## src/rtl/sd_scoreboard_pkg.sv

```systemverilog
// Request type encodings shared between the scoreboard initiator and the scoreboard FSM.
package sd_scoreboard_pkg;
   typedef enum logic {
      REQ_READ  = 1'b0,
      REQ_WRITE = 1'b1
   } req_type_e;
endpackage

```

## src/rtl/sd_scoreboard_rob.sv

```systemverilog
// Reorder storage for outstanding reads: per-txid data slot, item tag and pend/rdy flags.
module sd_scoreboard_rob #(
   parameter int width   = 8,
   parameter int asz     = 6,
   parameter int txid_sz = 2,
   parameter int depth   = 2**txid_sz
) (
   input  logic               clk,
   input  logic               reset_n,
   input  logic               alloc_en,
   input  logic [txid_sz-1:0] alloc_idx,
   input  logic [asz-1:0]     alloc_tag,
   input  logic               rsp_en,
   input  logic [txid_sz-1:0] rsp_idx,
   input  logic [width-1:0]   rsp_data,
   output logic               rsp_ok,
   input  logic               retire_en,
   input  logic [txid_sz-1:0] head_idx,
   output logic               head_rdy,
   output logic [width-1:0]   head_data,
   output logic [asz-1:0]     head_tag
);
   logic [depth-1:0] pend;
   logic [depth-1:0] rdy;
   logic [width-1:0] slot [depth];
   logic [asz-1:0]   tag  [depth];

   // Slot and tag contents are cleared too so the head read port shows zeros out of reset.
   always_ff @(posedge clk or negedge reset_n) begin
      if (!reset_n) begin
         pend <= '0;
         rdy  <= '0;
         for (int i = 0; i < depth; i++) begin
            slot[i] <= '0;
            tag[i]  <= '0;
         end
      end else begin
         if (retire_en) begin
            pend[head_idx] <= 1'b0;
            rdy[head_idx]  <= 1'b0;
         end
         if (alloc_en) begin
            pend[alloc_idx] <= 1'b1;
            tag[alloc_idx]  <= alloc_tag;
         end
         if (rsp_en) begin
            rdy[rsp_idx]  <= 1'b1;
            slot[rsp_idx] <= rsp_data;
         end
      end
   end

   assign rsp_ok    = pend[rsp_idx] & ~rdy[rsp_idx];
   assign head_rdy  = rdy[head_idx];
   assign head_data = slot[head_idx];
   assign head_tag  = tag[head_idx];
endmodule

```

## src/rtl/sd_scoreboard_initiator.sv

```systemverilog
// Scoreboard initiator: issues read/write commands in order, tracks reads by txid and returns results in order.
module sd_scoreboard_initiator
   import sd_scoreboard_pkg::*;
#(
   parameter int width   = 8,
   parameter int items   = 64,
   parameter int txid_sz = 2,
   parameter int asz     = $clog2(items),
   parameter int depth   = 2**txid_sz
) (
   input  logic               clk,
   input  logic               reset_n,
   input  logic               c_srdy,
   output logic               c_drdy,
   input  logic               c_req_type,
   input  logic [width-1:0]   c_mask,
   input  logic [width-1:0]   c_data,
   input  logic [asz-1:0]     c_itemid,
   output logic               sb_srdy,
   input  logic               sb_drdy,
   output logic               sb_req_type,
   output logic [txid_sz-1:0] sb_txid,
   output logic [width-1:0]   sb_mask,
   output logic [width-1:0]   sb_data,
   output logic [asz-1:0]     sb_itemid,
   input  logic               rsp_srdy,
   output logic               rsp_drdy,
   input  logic [txid_sz-1:0] rsp_txid,
   input  logic [width-1:0]   rsp_data,
   output logic               p_srdy,
   input  logic               p_drdy,
   output logic [width-1:0]   p_data,
   output logic [asz-1:0]     p_itemid,
   output logic               err
);
   localparam logic [txid_sz:0] depth_cnt = (txid_sz+1)'(depth);

   logic               req_v;
   req_type_e          req_type;
   logic [width-1:0]   req_mask;
   logic [width-1:0]   req_data;
   logic [asz-1:0]     req_itemid;
   logic [txid_sz-1:0] alloc_ptr;
   logic [txid_sz-1:0] ret_ptr;
   logic [txid_sz:0]   outstanding;
   logic               c_fire;
   logic               sb_fire;
   logic               alloc_en;
   logic               retire_en;
   logic               rsp_ok;
   logic               rsp_fire;
   logic               is_read;

   assign is_read   = (req_type == REQ_READ);
   assign sb_fire   = sb_srdy & sb_drdy;
   assign c_drdy    = ~req_v | sb_fire;
   assign c_fire    = c_srdy & c_drdy;
   assign alloc_en  = sb_fire & is_read;
   assign retire_en = p_srdy & p_drdy;
   assign rsp_fire  = rsp_srdy & rsp_ok;
   assign rsp_drdy  = 1'b1;

   // Registered count only: a retire frees a txid for the next cycle, not this one.
   assign sb_srdy     = req_v & (~is_read | (outstanding < depth_cnt));
   assign sb_req_type = req_type;
   assign sb_txid     = (req_v && is_read) ? alloc_ptr : '0;
   assign sb_mask     = !req_v ? '0 : (is_read ? '1 : req_mask);
   assign sb_data     = (req_v && !is_read) ? req_data : '0;
   assign sb_itemid   = req_itemid;

   always_ff @(posedge clk or negedge reset_n) begin
      if (!reset_n) begin
         req_v      <= 1'b0;
         req_type   <= REQ_READ;
         req_mask   <= '0;
         req_data   <= '0;
         req_itemid <= '0;
      end else if (c_fire) begin
         req_v      <= 1'b1;
         req_type   <= req_type_e'(c_req_type);
         req_mask   <= c_mask;
         req_data   <= c_data;
         req_itemid <= c_itemid;
      end else if (sb_fire) begin
         req_v      <= 1'b0;
      end
   end

   always_ff @(posedge clk or negedge reset_n) begin
      if (!reset_n) begin
         alloc_ptr   <= '0;
         ret_ptr     <= '0;
         outstanding <= '0;
         err         <= 1'b0;
      end else begin
         if (alloc_en)
            alloc_ptr <= alloc_ptr + 1'b1;
         if (retire_en)
            ret_ptr <= ret_ptr + 1'b1;
         case ({alloc_en, retire_en})
            2'b10:   outstanding <= outstanding + 1'b1;
            2'b01:   outstanding <= outstanding - 1'b1;
            default: outstanding <= outstanding;
         endcase
         if (rsp_srdy && !rsp_ok)
            err <= 1'b1;
      end
   end

   sd_scoreboard_rob #(
      .width   (width),
      .asz     (asz),
      .txid_sz (txid_sz),
      .depth   (depth)
   ) u_rob (
      .clk       (clk),
      .reset_n   (reset_n),
      .alloc_en  (alloc_en),
      .alloc_idx (alloc_ptr),
      .alloc_tag (req_itemid),
      .rsp_en    (rsp_fire),
      .rsp_idx   (rsp_txid),
      .rsp_data  (rsp_data),
      .rsp_ok    (rsp_ok),
      .retire_en (retire_en),
      .head_idx  (ret_ptr),
      .head_rdy  (p_srdy),
      .head_data (p_data),
      .head_tag  (p_itemid)
   );
endmodule

```

## config.mk

```make
export PLATFORM = asap7
export DESIGN_NAME = sd_scoreboard_initiator
export DESIGN_NICKNAME = d
export VERILOG_FILES = /design/src/rtl/sd_scoreboard_pkg.sv /design/src/rtl/sd_scoreboard_rob.sv /design/src/rtl/sd_scoreboard_initiator.sv
export SDC_FILE = /design/constraint.sdc
export NUM_CORES = 1
export LEC_CHECK = 0
export BUFFER_PORTS_ARGS = -buffer_cell BUFx4_ASAP7_75t_R
export CORE_MARGIN = 1.5
export CORE_UTILIZATION = 58
export CORNER = BC
export CTS_CLUSTER_SIZE = 10
export DETAILED_ROUTE_END_ITERATION = 10
export PLACE_DENSITY = 0.9
export SYNTH_ARGS = -nofsm -noshare
export SYNTH_HDL_FRONTEND = slang
export SYNTH_SLANG_ARGS = --single-unit
```

## constraint.sdc

```tcl
# times in ps, capacitances in fF
create_clock -name clk -period 270 [get_ports clk]
set_clock_uncertainty 15 [all_clocks]
set_input_delay 54 -clock clk [delete_from_list [all_inputs] [get_ports clk]]
set_output_delay 54 -clock clk [all_outputs]
set_load 10 [all_outputs]
```

# Yosys cells after proc, flatten, opt, wreduce, memory -nomap -nowiden

Index checks and enable logic that the tools add are counted.

Bits in registers: 96
Bits of input ports: 39
Output and inout port bits: 44
Word-level logic and storage cells: 103

$add $sub $neg: 4
Order comparisons: 12
Equal/unequal tests: 2
Mux-type cells: 35
Bitwise logic cells: 20
Reductions and logical operators: 11

Operator list:

| kind                                                               | number |
|---|---|
| two-way mux 8 bit                                                  | 6 |
| bitwise mux 32 bit                                                 | 1 |
| bitwise mux 24 bit                                                 | 1 |
| two-way mux 6 bit                                                  | 3 |
| binary-select mux 8 bit (select 2 bit)                             | 1 |
| demux 8 bit (select 2 bit)                                         | 1 |
| two-way mux 4 bit                                                  | 4 |
| binary-select mux 6 bit (select 2 bit)                             | 1 |
| demux 6 bit (select 2 bit)                                         | 1 |
| greater-or-equal comparator 3 bit (second input constant)          | 3 |
| < comparator 2 x 3 -> 1 bit (second input constant)                | 3 |
| inverter 2 -> 3 bit                                                | 3 |
| bitwise AND 4 bit                                                  | 2 |
| logical AND 1 bit                                                  | 8 |
| two-way mux 1 bit                                                  | 8 |
| OR 4 bit                                                           | 2 |
| bitwise AND 1 bit                                                  | 7 |
| binary-select mux 1 bit (select 2 bit)                             | 3 |
| demux 1 bit (select 2 bit)                                         | 3 |
| greater-or-equal comparator 2 x 1 -> 1 bit (second input constant) | 3 |
| < comparator 3 x 1 -> 1 bit (second input constant)                | 2 |
| one-hot mux 3 bit (2 select lines)                                 | 1 |
| adder 2 x 1 -> 2 bit (second input constant)                       | 2 |
| inverter 4 bit                                                     | 1 |
| 10 further kinds                                                   | 14 |

# Depth between registers and ports, before layout

Gate-level depths: netlist (run 1).

Word-level depth: 9
Gate-level depth with buffers: 7
Depth with buffers taken out: 5

# Cells and area by module

From an unflattened synthesis (run 1), not the netlist that was laid out.

Cell total of the unflattened synthesis: 507
Area, all modules: 73.133 µm²

Modules (own cells, without submodules):

| module                  | times used | cells each | area each (µm²) | sequential area each (µm²) |
|---|---|---|---|---|
| sd_scoreboard_rob       | 1          | 335        | 48.274          | 24.261 |
| sd_scoreboard_initiator | 1          | 172        | 24.859          | 12.131 |

# Worst setup path after synthesis (run 1)

Ideal clock, no wire load.

Path type: flip-flop to output port
Start point: register ret_ptr[1]
End point: output port p_data[7]
Arrival: 175.9 ps
Data required time: 201.0 ps
Setup slack: 25.1 ps
Stages on the path, launching flop included: 6
Buffers on the path: 2
Cells stage by stage: DFFASRHQNx1 BUFx2 BUFx2 NAND2x1 OA211x2 AO21x1

Cells in the longest elaborated chain, start to end: 4

RTL lines:

| what                                                  | line                          | RTL |
|---|---|---|
| from (decl)                                           | sd_scoreboard_initiator.sv:44 | `logic [txid_sz-1:0] ret_ptr;` |
| from (signal assigned)                                | sd_scoreboard_initiator.sv:99 | `ret_ptr <= ret_ptr + 1'b1;` |
| inverter 2 -> 3 bit (not written as such)             | sd_scoreboard_rob.sv:55       | `assign head_data = slot[head_idx];` |
| binary-select mux 8 bit (select 2 bit)                | sd_scoreboard_rob.sv:55       |  |
| two-way mux 8 bit (not written as such) (2 in series) | sd_scoreboard_rob.sv:55       |  |
| to (decl)                                             | sd_scoreboard_initiator.sv:32 | `output logic [width-1:0] p_data,` |

No other way between the ends. The select of a mux whose other input is x is not followed.

# Final worst setup path (run 1)

Start point: register ret_ptr[1]
End point: output port p_srdy

Cells in the longest elaborated chain, start to end: 2

RTL lines:

| what                                    | line                          | RTL |
|---|---|---|
| binary-select mux 1 bit (select 2 bit)  | sd_scoreboard_rob.sv:54       | `assign head_rdy = rdy[head_idx];` |
| two-way mux 1 bit (not written as such) | sd_scoreboard_rob.sv:54       |  |
| to (decl)                               | sd_scoreboard_initiator.sv:30 | `output logic p_srdy,` |

No other way between the ends. The select of a mux whose other input is x is not followed.

==> results.sh, run 1 <==
export IMPL_rsz0062_at_grt="yes"
export IMPL_drt_wl_total_mm=1.452
export IMPL_fp_dieH_um=14.05
export IMPL_grt_max_degree=61
export IMPL_viasPerCell=6.714
export IMPL_async_flop_share_pct=100.0
export IMPL_wl_per_cell_um=1.946
export IMPL_hold_class="input pin to register"
export IMPL_nNetsFinal=700
export IMPL_switchingPower_mw=1.618
export IMPL_cp_max_fo=6
export IMPL_synthFlopType="DFFASRHQNx1"
export IMPL_rows=40
export IMPL_p_int_mw=2.071
export IMPL_placedCellCount=723
export IMPL_cellLeakagePower_nw=44.04
export IMPL_drtAntennaViolNets=0
export IMPL_worstSkewPairLatency_ps=48
export IMPL_grt_pass1_vias=4709
export IMPL_area_growth_pct=24.36
export IMPL_clkPwrFrac_pct=8.4
export IMPL_finalHoldViolCount=0
export IMPL_clk_pin_slew_ps=22
export IMPL_clock_sinks=96
export IMPL_tightest_slew_ps=124.3
export IMPL_start_util_pct=59.51
export IMPL_critPathLaunchType="register"
export IMPL_die_x_um=14.05
export IMPL_antennaDiodeCount=0
export IMPL_fmax_mhz=3667
export IMPL_drv_slew=0
export IMPL_gr_total_overflow=0
export IMPL_utilization_pct=74.01
export IMPL_drv_cap=0
export IMPL_yosysSeqAreaShare_pct=51.40
export IMPL_relSlewSlack_pct=61.14
export IMPL_dieArea_um2=197.3
export IMPL_fin_hold_ws_ps=5.466
export IMPL_synth_avg_cell_area_um2=0.1469
export IMPL_root_buffer="BUFx4"
export IMPL_dpl_cell_area_um2=84.32
export IMPL_sw_frac_of_total_pct=43.86
export IMPL_clockBufferDepth=2
export IMPL_p_seq_share_pct=31.4
export IMPL_synth_cell_type_count=29
export IMPL_power_frac_comb_pct=60.2
export IMPL_status="finished with violations"
export IMPL_cp_slowest_cell="DFFASRHQNx1"
export IMPL_ctsHtreeMaxLevel=3
export IMPL_drtIter0Drc=80
export IMPL_crit_type="register to output port"
export IMPL_tns_ps=-3.307
export IMPL_fin_total_pwr_mw=3.688
export IMPL_ys_warnings_count=1
export IMPL_final_area_um2=88.05
export IMPL_cp_top_family="buffers and inverters"
export IMPL_violations="setup timing"
export IMPL_synth_seq_cells=96
export IMPL_fin_crit_sh_pct=101.0
export IMPL_first_pass_iters=3
export IMPL_route_detailed_drc=0
export IMPL_grt_pass1_wl_mm=2.313
export IMPL_via_count=5009
export IMPL_setup_violations=3
export IMPL_cpPeakStageDelay_ps=45
export IMPL_cts_tree="built"
export IMPL_power_density_nw_per_um2=41890
export IMPL_crit_required_ps=201
export IMPL_dp_hpwl_mm=1.023
export IMPL_cp_end_kind="output port"
export IMPL_numCtsBuffers=9
export IMPL_fin_ws_ps=-2.689
export IMPL_drive_above_1_share_pct=32.28
export IMPL_path_common_cell="BUFx6f"
export IMPL_grt_usage_pct=8.920
export IMPL_core_um2=119.0
export IMPL_port_buffers=81
export IMPL_synth_cells=482
export IMPL_fin_crit_ps=272.7
export IMPL_place_congestion=0.5667
export IMPL_final_cells=746
export IMPL_crit_buf_inv=3
export IMPL_path_cells="BUFx6f > BUFx6f > AND2x4 > AO21x2 > OAI21x1 > BUFx6f"
export IMPL_peakVddDrop_uv=21240
export IMPL_arrival_ps=204
export IMPL_dp_slack_ps=32.17
export IMPL_syn_area_um2=70.80
export IMPL_pin_count=83
==> cell type report <==
class	instances	area [um2]
flip-flops and latches	96	36.39
fillers	530	30.92
multi-input cells	308	29.74
repair buffers	101	11.47
tie cells	97	4.243
well taps	80	2.333
inverters	48	2.187
clock buffers	12	1.341
clock inverters	4	0.3353
==> per-layer routing <==
metal  vias up  wire length (um)  global-route usage (%)
M4          51               178                   2.846
M6           0                 0                       0
M5           0                49                   2.881
M3         370               745                   18.19
M7           -                 0                       0
M1        1829                 -                       -
M2        2759               479                   19.91
==> path summary, 6_finish.rpt <==
kind	start	end	slack, ps	cells past startpoint
setup / recovery	ret_ptr[1]	p_srdy	-3	6
hold reg to reg	u_rob.pend[2]	u_rob.pend[2]	23	1
min in group asynchronous	reset_n	u_rob.slot[3]	14	2
max in group asynchronous	reset_n	alloc_ptr[0]	154	3
setup reg to reg	ret_ptr[1]	outstanding[1]	43	8
hold / removal	c_itemid[1]	sb_itemid[1]	5	2
==> cells in the final DEF, fill, tap and decap left out, types with 15 or more instances in the layout <==
master and count:
AO21x1 64, BUFx4 75, BUFx6f 22, DFFASRHQNx1 96, INVx1 44, NAND2x1 53, NOR2x1 49, OA211x2 15
OA21x2 39, OAI21x1 21, TIEHIx1 97
==> Yosys cell counts, types with 7 or more instances <==
cell         number  area share, %
AND2x2           12            1.5
AND3x1            8           0.99
AO21x1           65            8.0
AOI21x1           7            1.2
BUFx2            24            2.5
DFFASRHQNx1      96             51
INVx1            46            2.8
NAND2x1          53            6.5
NOR2x1           49            6.1
OA211x2          15            2.5
OA21x2           39            5.6
OAI21x1          21            3.5
OR2x2            14            1.7
OR3x1             8           0.99
==> power by group through the flow <==
stage,sequential [mW],clock [mW],combinational [mW]
after floorplan,1.15,0,1.66
after global placement,1.17,0,2.02
after detailed placement,1.18,0,2.04
after CTS,1.16,0.309,2.14
after global routing,1.17,0.326,2.29
final,1.16,0.311,2.22
==> registers in the layout, indices dropped and copies added (netlist names) <==
signal and count:
alloc_ptr 2, sb_req_type 1, u_rob.slot 32, u_rob.tag 24, sb_itemid 6, err 1, u_rob.pend 4, u_rob.rdy 4
ret_ptr 2, req_data 8, outstanding 3, req_v 1, req_mask 8
==> cells by family after synthesis <==
logic type                count (synthesis)  share of synthesized area (%)
xor gates and xnor gates                  6                          1.359
AOI/OAI and AO/OA                       152                          21.83
other                                     1                        0.06178
DFF                                      96                          51.40
buffers and inverters                    77                          6.631
and+or+nand+nor                         150                          18.72
==> repair_timing <==
action,4_1_cts,5_1_grt
endpoints found under the setup margin,16,23
resized for setup,34,19
gates cloned,3,0
hold endpoints to repair,0,3
setup buffers,2,1
hold buffers,0,1
pin swaps,0,1
Note: power is estimated with default switching activity, not from simulation.
==> run 2, diff against run 1 <==
--- a/config.mk
+++ b/config.mk
@@ -7,11 +7,12 @@
 export LEC_CHECK = 0
 export BUFFER_PORTS_ARGS = -buffer_cell BUFx4_ASAP7_75t_R
 export CORE_MARGIN = 1.5
-export CORE_UTILIZATION = 58
+export CORE_UTILIZATION = 52
 export CORNER = BC
+export CTS_BUF_LIST = BUFx16f_ASAP7_75t_R
 export CTS_CLUSTER_SIZE = 10
 export DETAILED_ROUTE_END_ITERATION = 10
-export PLACE_DENSITY = 0.9
+export PLACE_DENSITY = 0.86
 export SYNTH_ARGS = -nofsm -noshare
 export SYNTH_HDL_FRONTEND = slang
 export SYNTH_SLANG_ARGS = --single-unit
==> constraint.sdc (replaced) <==
# times in ps, capacitances in fF
create_clock -name clk -period 230 [get_ports clk]
set_clock_uncertainty 15 [all_clocks]
set_input_delay 46 -clock clk [delete_from_list [all_inputs] [get_ports clk]]
set_output_delay 46 -clock clk [all_outputs]
set_load 10 [all_outputs]
==> run 2 against run 1 <==
Effect of this change:
- the run still ends with setup timing unresolved
- global-route usage is 0.76 points lower
- register-to-register slack worse by 40 ps
- critical path depth is the same
- cell area grew 3.1%
- worst hold slack worse by 0.065 ps
- worst setup slack lost 16 ps
- largest power group unchanged
==> results.sh, run 2 (synthesis results as in run 1) <==
export IMPL_status="finished with violations"
export IMPL_violations="setup timing"
export IMPL_largest_register="u_rob.slot"
export IMPL_die_x_um=14.67
export IMPL_final_area_um2=90.82
export IMPL_dp_hpwl_um=999.7
export IMPL_grt_pass1_vias=4510
export IMPL_m3RoutedLength_um=701
export IMPL_root_buffer="BUFx16f"
export IMPL_final_cell_mix="97 x TIEHIx1, 96 x DFFASRHQNx1, 57 x BUFx4, 54 x AO21x1, 53 x NAND2x1"
export IMPL_ctsHtreeMaxLevel=3
export IMPL_area_growth_pct=28.28
export IMPL_worstSkewPairLatency_ps=39
export IMPL_fin_crit_ps=249.0
export IMPL_nNetsFinal=707
export IMPL_grt_max_degree=47
export IMPL_fmax_mhz=4017
export IMPL_dpl_cell_area_um2=85.31
export IMPL_wl_per_cell_um=1.850
export IMPL_finalHoldViolCount=0
export IMPL_power_density_nw_per_um2=51020
export IMPL_reg_largest_list="u_rob.slot (32), u_rob.tag (24)"
export IMPL_crit_type="register to output port"
export IMPL_clk_pin_slew_ps=10
export IMPL_fin_crit_sh_pct=108.2
export IMPL_drtIter0Drc=123
export IMPL_clockBufferDepth=2
export IMPL_pin_count=83
export IMPL_cts_hold_buf=0
export IMPL_dieArea_um2=215.2
export IMPL_place_congestion=0.5422
export IMPL_fp_dieH_um=14.67
export IMPL_tns_ps=-260.6
export IMPL_relSlewSlack_pct=75.47
export IMPL_core_um2=131.7
export IMPL_cts_tree="built"
export IMPL_wl_m2_um=490
export IMPL_cp_end_kind="output port"
export IMPL_numCtsBuffers=9
export IMPL_arrival_ps=188
export IMPL_crit_required_ps=169
export IMPL_drtAntennaViolNets=0
export IMPL_grt_usage_pct=8.160
export IMPL_dr_wl_m4_um=145
export IMPL_grt_pass1_wl_mm=2.254
export IMPL_drive_above_1_share_pct=34.13
export IMPL_route_detailed_drc=0
export IMPL_setup_violations=15
export IMPL_drt_wl_total_mm=1.397
export IMPL_drv_cap=0
export IMPL_tightest_slew_ps=78.51
export IMPL_rsz0062_at_grt="yes"
export IMPL_peakVddDrop_uv=14490
export IMPL_cp_max_fo=13
export IMPL_final_common_cell="TIEHIx1"
export IMPL_clock_sinks=96
export IMPL_cellLeakagePower_nw=47.19
export IMPL_antennaDiodeCount=0
export IMPL_critPathLaunchType="register"
export IMPL_viasPerCell=6.487
export IMPL_hold_class="input pin to async pin"
export IMPL_via_count=4898
export IMPL_routed_top_layer="M5"
export IMPL_fin_ws_ps=-18.96
export IMPL_port_buffers=81
export IMPL_rows=42
export IMPL_drv_slew=0
export IMPL_fin_hold_ws_ps=5.401
export IMPL_largest_reg_flops=32
export IMPL_first_pass_iters=3
export IMPL_start_util_pct=53.78
export IMPL_gr_total_overflow=0
[run 2: where the power goes]
| part | internal [mW] | switching, mW |
|---|---|---|
| logic | 1.24 | 1.42 |
| registers | 1.11 | 0.256 |
| clock network | 0.364 | 0.243 |
[run 2: metal layers]
layer	up-vias	track usage [%]
M7	-	0
M6	0	0
M5	0	2.998
M4	55	2.613
M3	296	16.46
M2	2706	17.96
M1	1841	-
[run 2: final cells by class]
cell class                      count  area, um2
Fill cell                         624      40.84
Sequential cell                    96      36.39
Multi-Input combinational cell    308      29.89
Timing Repair Buffer              108      12.44
Tie cell                           97      4.243
Clock buffer                        9      2.887
Tap cell                           84      2.449
Inverter                           48      2.187
Clock inverter                      5     0.3353
[run 2: what timing repair did]
action / in CTS / in global routing
setup buffers: 5 / 2
endpoints found under the setup margin: 24 / 25
pin swaps: 1 / 0
gates resized for setup: 51 / 5
gates cloned: 3 / 0
[run 2: final timing paths]
| kind | from | end | slack (ps) | cells after the start |
|---|---|---|---|---|
| max | ret_ptr[1] | p_data[3] | -19 | 6 |
| min | reset_n | u_rob.slot[9] | 5 | 1 |
| max reg2reg | ret_ptr[1] | outstanding[2] | 3 | 8 |
| min reg2reg | u_rob.pend[2] | u_rob.pend[2] | 23 | 1 |
| max in group asynchronous | reset_n | req_mask[5] | 130 | 2 |
| min in group clk | c_srdy | req_v | 10 | 3 |
[run 2: stage by stage]
step	std cells	worst slack, ps	utilization (%)	power (mW)
floorplan	578	0.7377	-	3.321
global placement	732	10.32	64.80	3.794
detailed placement	732	8.604	64.80	3.824
CTS	753	-17.29	68.66	4.619
global route	755	-21.82	68.98	4.760
finish	755	-18.96	68.98	4.634
[run 2: worst max-delay path: stages, from the launching register on]
cell         delay (ps)
DFFASRHQNx1          42
BUFx6f               19
BUFx12f              16
NAND2x1               6
OA211x2              25
AO21x2               19
BUFx6f               16
==> run 3, diff against run 2 <==
--- a/config.mk
+++ b/config.mk
@@ -7,12 +7,12 @@
 export LEC_CHECK = 0
 export BUFFER_PORTS_ARGS = -buffer_cell BUFx4_ASAP7_75t_R
 export CORE_MARGIN = 1.5
-export CORE_UTILIZATION = 52
+export CORE_UTILIZATION = 28
 export CORNER = BC
 export CTS_BUF_LIST = BUFx16f_ASAP7_75t_R
 export CTS_CLUSTER_SIZE = 10
 export DETAILED_ROUTE_END_ITERATION = 10
-export PLACE_DENSITY = 0.86
+export PLACE_DENSITY = 0.56
 export SYNTH_ARGS = -nofsm -noshare
 export SYNTH_HDL_FRONTEND = slang
 export SYNTH_SLANG_ARGS = --single-unit
==> constraint.sdc (replaced) <==
# times in ps, capacitances in fF
create_clock -name clk -period 225 [get_ports clk]
set_clock_uncertainty 15 [all_clocks]
set_input_delay 45 -clock clk [delete_from_list [all_inputs] [get_ports clk]]
set_output_delay 45 -clock clk [all_outputs]
set_load 10 [all_outputs]
==> run 3 against run 2 <==
Effect of this change:
- the run still ends with setup timing unresolved
- combinational power up 4%
- worst hold slack worse by 0.27 ps
- non-clock buffer count grew 10
- sequential power about the same
- critical endpoint is now p_itemid[1]
- largest cell class unchanged
- largest power group unchanged
==> results.sh, run 3 (synthesis results as in run 1) <==
export IMPL_numCtsBuffers=9
export IMPL_drv_cap=0
export IMPL_start_util_pct=28.48
export IMPL_crit_start="ret_ptr[1]"
export IMPL_status="finished with violations"
export IMPL_fin_crit_ps=248.3
export IMPL_rows=58
export IMPL_core_um2=248.6
export IMPL_port_buffers=81
export IMPL_dr_wl_m4_um=174
export IMPL_largest_register="u_rob.slot"
export IMPL_clock_sinks=96
export IMPL_fillers=1208
export IMPL_power_density_nw_per_um2=51550
export IMPL_drtIter0Drc=70
export IMPL_via_count=4966
export IMPL_peakVddDrop_uv=16750
export IMPL_critPathLaunchType="register"
export IMPL_rsz0062_at_grt="yes"
export IMPL_grt_pass1_vias=4639
export IMPL_tightest_slew_ps=119.4
export IMPL_grt_pass1_wl_mm=2.519
export IMPL_dieArea_um2=357.2
export IMPL_multi_input_area_um2=29.89
export IMPL_area_growth_pct=31.71
export IMPL_grt_usage_pct=5.438
export IMPL_cellLeakagePower_nw=48.33
export IMPL_hold_class="input pin to register"
export IMPL_crit_type="register to output port"
export IMPL_path_common_cell="BUFx6f"
export IMPL_r2r_end="outstanding[2]"
export IMPL_holdPathEnd="req_v"
export IMPL_final_cell_mix="97 x TIEHIx1, 96 x DFFASRHQNx1, 54 x AO21x1, 53 x NAND2x1, 51 x BUFx4"
export IMPL_drt_wl_total_mm=1.595
export IMPL_finalHoldViolCount=0
export IMPL_nNetsFinal=717
export IMPL_cts_tree="built"
export IMPL_wl_per_cell_um=1.996
export IMPL_viasPerCell=6.215
export IMPL_root_buffer="BUFx16f"
export IMPL_dp_hpwl_mm=1.124
export IMPL_drtAntennaViolNets=0
export IMPL_drv_slew=0
export IMPL_first_pass_iters=2
export IMPL_antennaDiodeCount=0
export IMPL_wl_m2_um=675
export IMPL_fin_ws_ps=-23.25
export IMPL_route_detailed_drc=0
export IMPL_reg2reg_slack_ps=-3
export IMPL_timing_rr_start="ret_ptr[1]"
export IMPL_drive_above_1_share_pct=35.29
export IMPL_setup_violations=16
export IMPL_place_congestion=0.5284
export IMPL_grt_max_degree=49
export IMPL_hold_depth=3
export IMPL_worstSkewPairLatency_ps=41
export IMPL_gr_total_overflow=0
export IMPL_path_cells="BUFx6f > BUFx12f > NAND2x1 > OA211x2 > AO21x1 > BUFx6f"
export IMPL_reg_largest_list="u_rob.slot (32), u_rob.tag (24)"
export IMPL_final_common_cell="TIEHIx1"
export IMPL_violations="setup timing"
export IMPL_ctsHtreeMaxLevel=3
export IMPL_min_from="c_srdy"
export IMPL_fmax_mhz=4028
export IMPL_dp_slack_ps=8.347
export IMPL_cpPeakStageDelay_ps=42
export IMPL_crit_required_ps=165
export IMPL_fp_dieH_um=18.90
export IMPL_die_x_um=18.90
export IMPL_relSlewSlack_pct=62.67
export IMPL_pin_count=83
export IMPL_seq_area_um2=36.39
export IMPL_m3RoutedLength_um=717
export IMPL_tns_ps=-309.6
export IMPL_largest_reg_flops=32
export IMPL_clk_pin_slew_ps=11
export IMPL_arrival_ps=188
export IMPL_cp_end_kind="output port"
export IMPL_clockBufferDepth=2
export IMPL_cp_max_fo=16
export IMPL_fin_crit_sh_pct=110.3
export IMPL_ff2ff_path_depth=8
export IMPL_cp_slowest_cell="DFFASRHQNx1"
[run 3: cell types whose count changed in the layout (fill, tap and decap cells not counted), sizes merged]
cell | before | now
CKINVDC | 0 | 1
INV | 53 | 54
BUF | 117 | 127
[run 3: metrics by stage]
stage                     std cells  area, um2  hold slack, ps  power, mW  utilization, %
after global placement          772      87.12           23.71      3.952           35.04
after global routing            799      93.25           6.427      4.960           37.51
after CTS                       797      93.02           4.381      4.836           37.42
after detailed placement        772      87.12           24.16      3.967           35.04
after floorplan                 578      75.16           13.10      3.396               -
final                           799      93.25           5.128      4.807           37.51
[run 3: worst max-delay path by stage]
stage / endpoint / cells past startpoint
6_report: p_itemid[1] / 6
5_1_grt: p_itemid[1] / 6
3_5_place_dp: p_itemid[5] / 5
2_1_floorplan: u_rob.tag[14] / 7
4_1_cts: p_data[2] / 6
3_3_place_gp: p_itemid[5] / 5
[run 3: per-layer routing]
| metal | part of all wire [%] | GRT usage, % |
|---|---|---|
| M2 | 42 | 13.09 |
| M3 | 45 | 9.879 |
| M4 | 11 | 2.795 |
| M5 | 1.8 | 1.040 |
| M6 | 0 | 0 |
| M7 | 0 | 0 |
[run 3: cell type report]
type | count | area share (%)
inverter | 48 | 2.345
tie | 97 | 4.550
tap | 116 | 3.627
multi-input combinational | 308 | 32.05
clock inverter | 7 | 0.7505
sequential | 96 | 39.02
clock buffer | 9 | 3.096
timing repair buffer | 118 | 14.56
[run 3: where the power goes]
group	switching [mW]	leakage (nW)	internal, mW	total (mW)
combinational	1.48	33.7	1.30	2.77
sequential	0.258	11.4	1.13	1.39
clock	0.268	3.26	0.376	0.645
[run 3: timing repair]
item	CTS	global route
cloned	3	0
gates resized for setup	59	2
hold buffers	0	1
setup endpoints to repair	35	49
endpoints found under the hold margin	0	1
pin swaps	3	0
setup buffers	6	1
[run 3: critical path: cells and delay by family, from the launching register on]
kind | cells | cell delay (ps)
flops | 1 | 42
buf+inv | 3 | 52
compound gates | 2 | 45
simple gates | 1 | 6
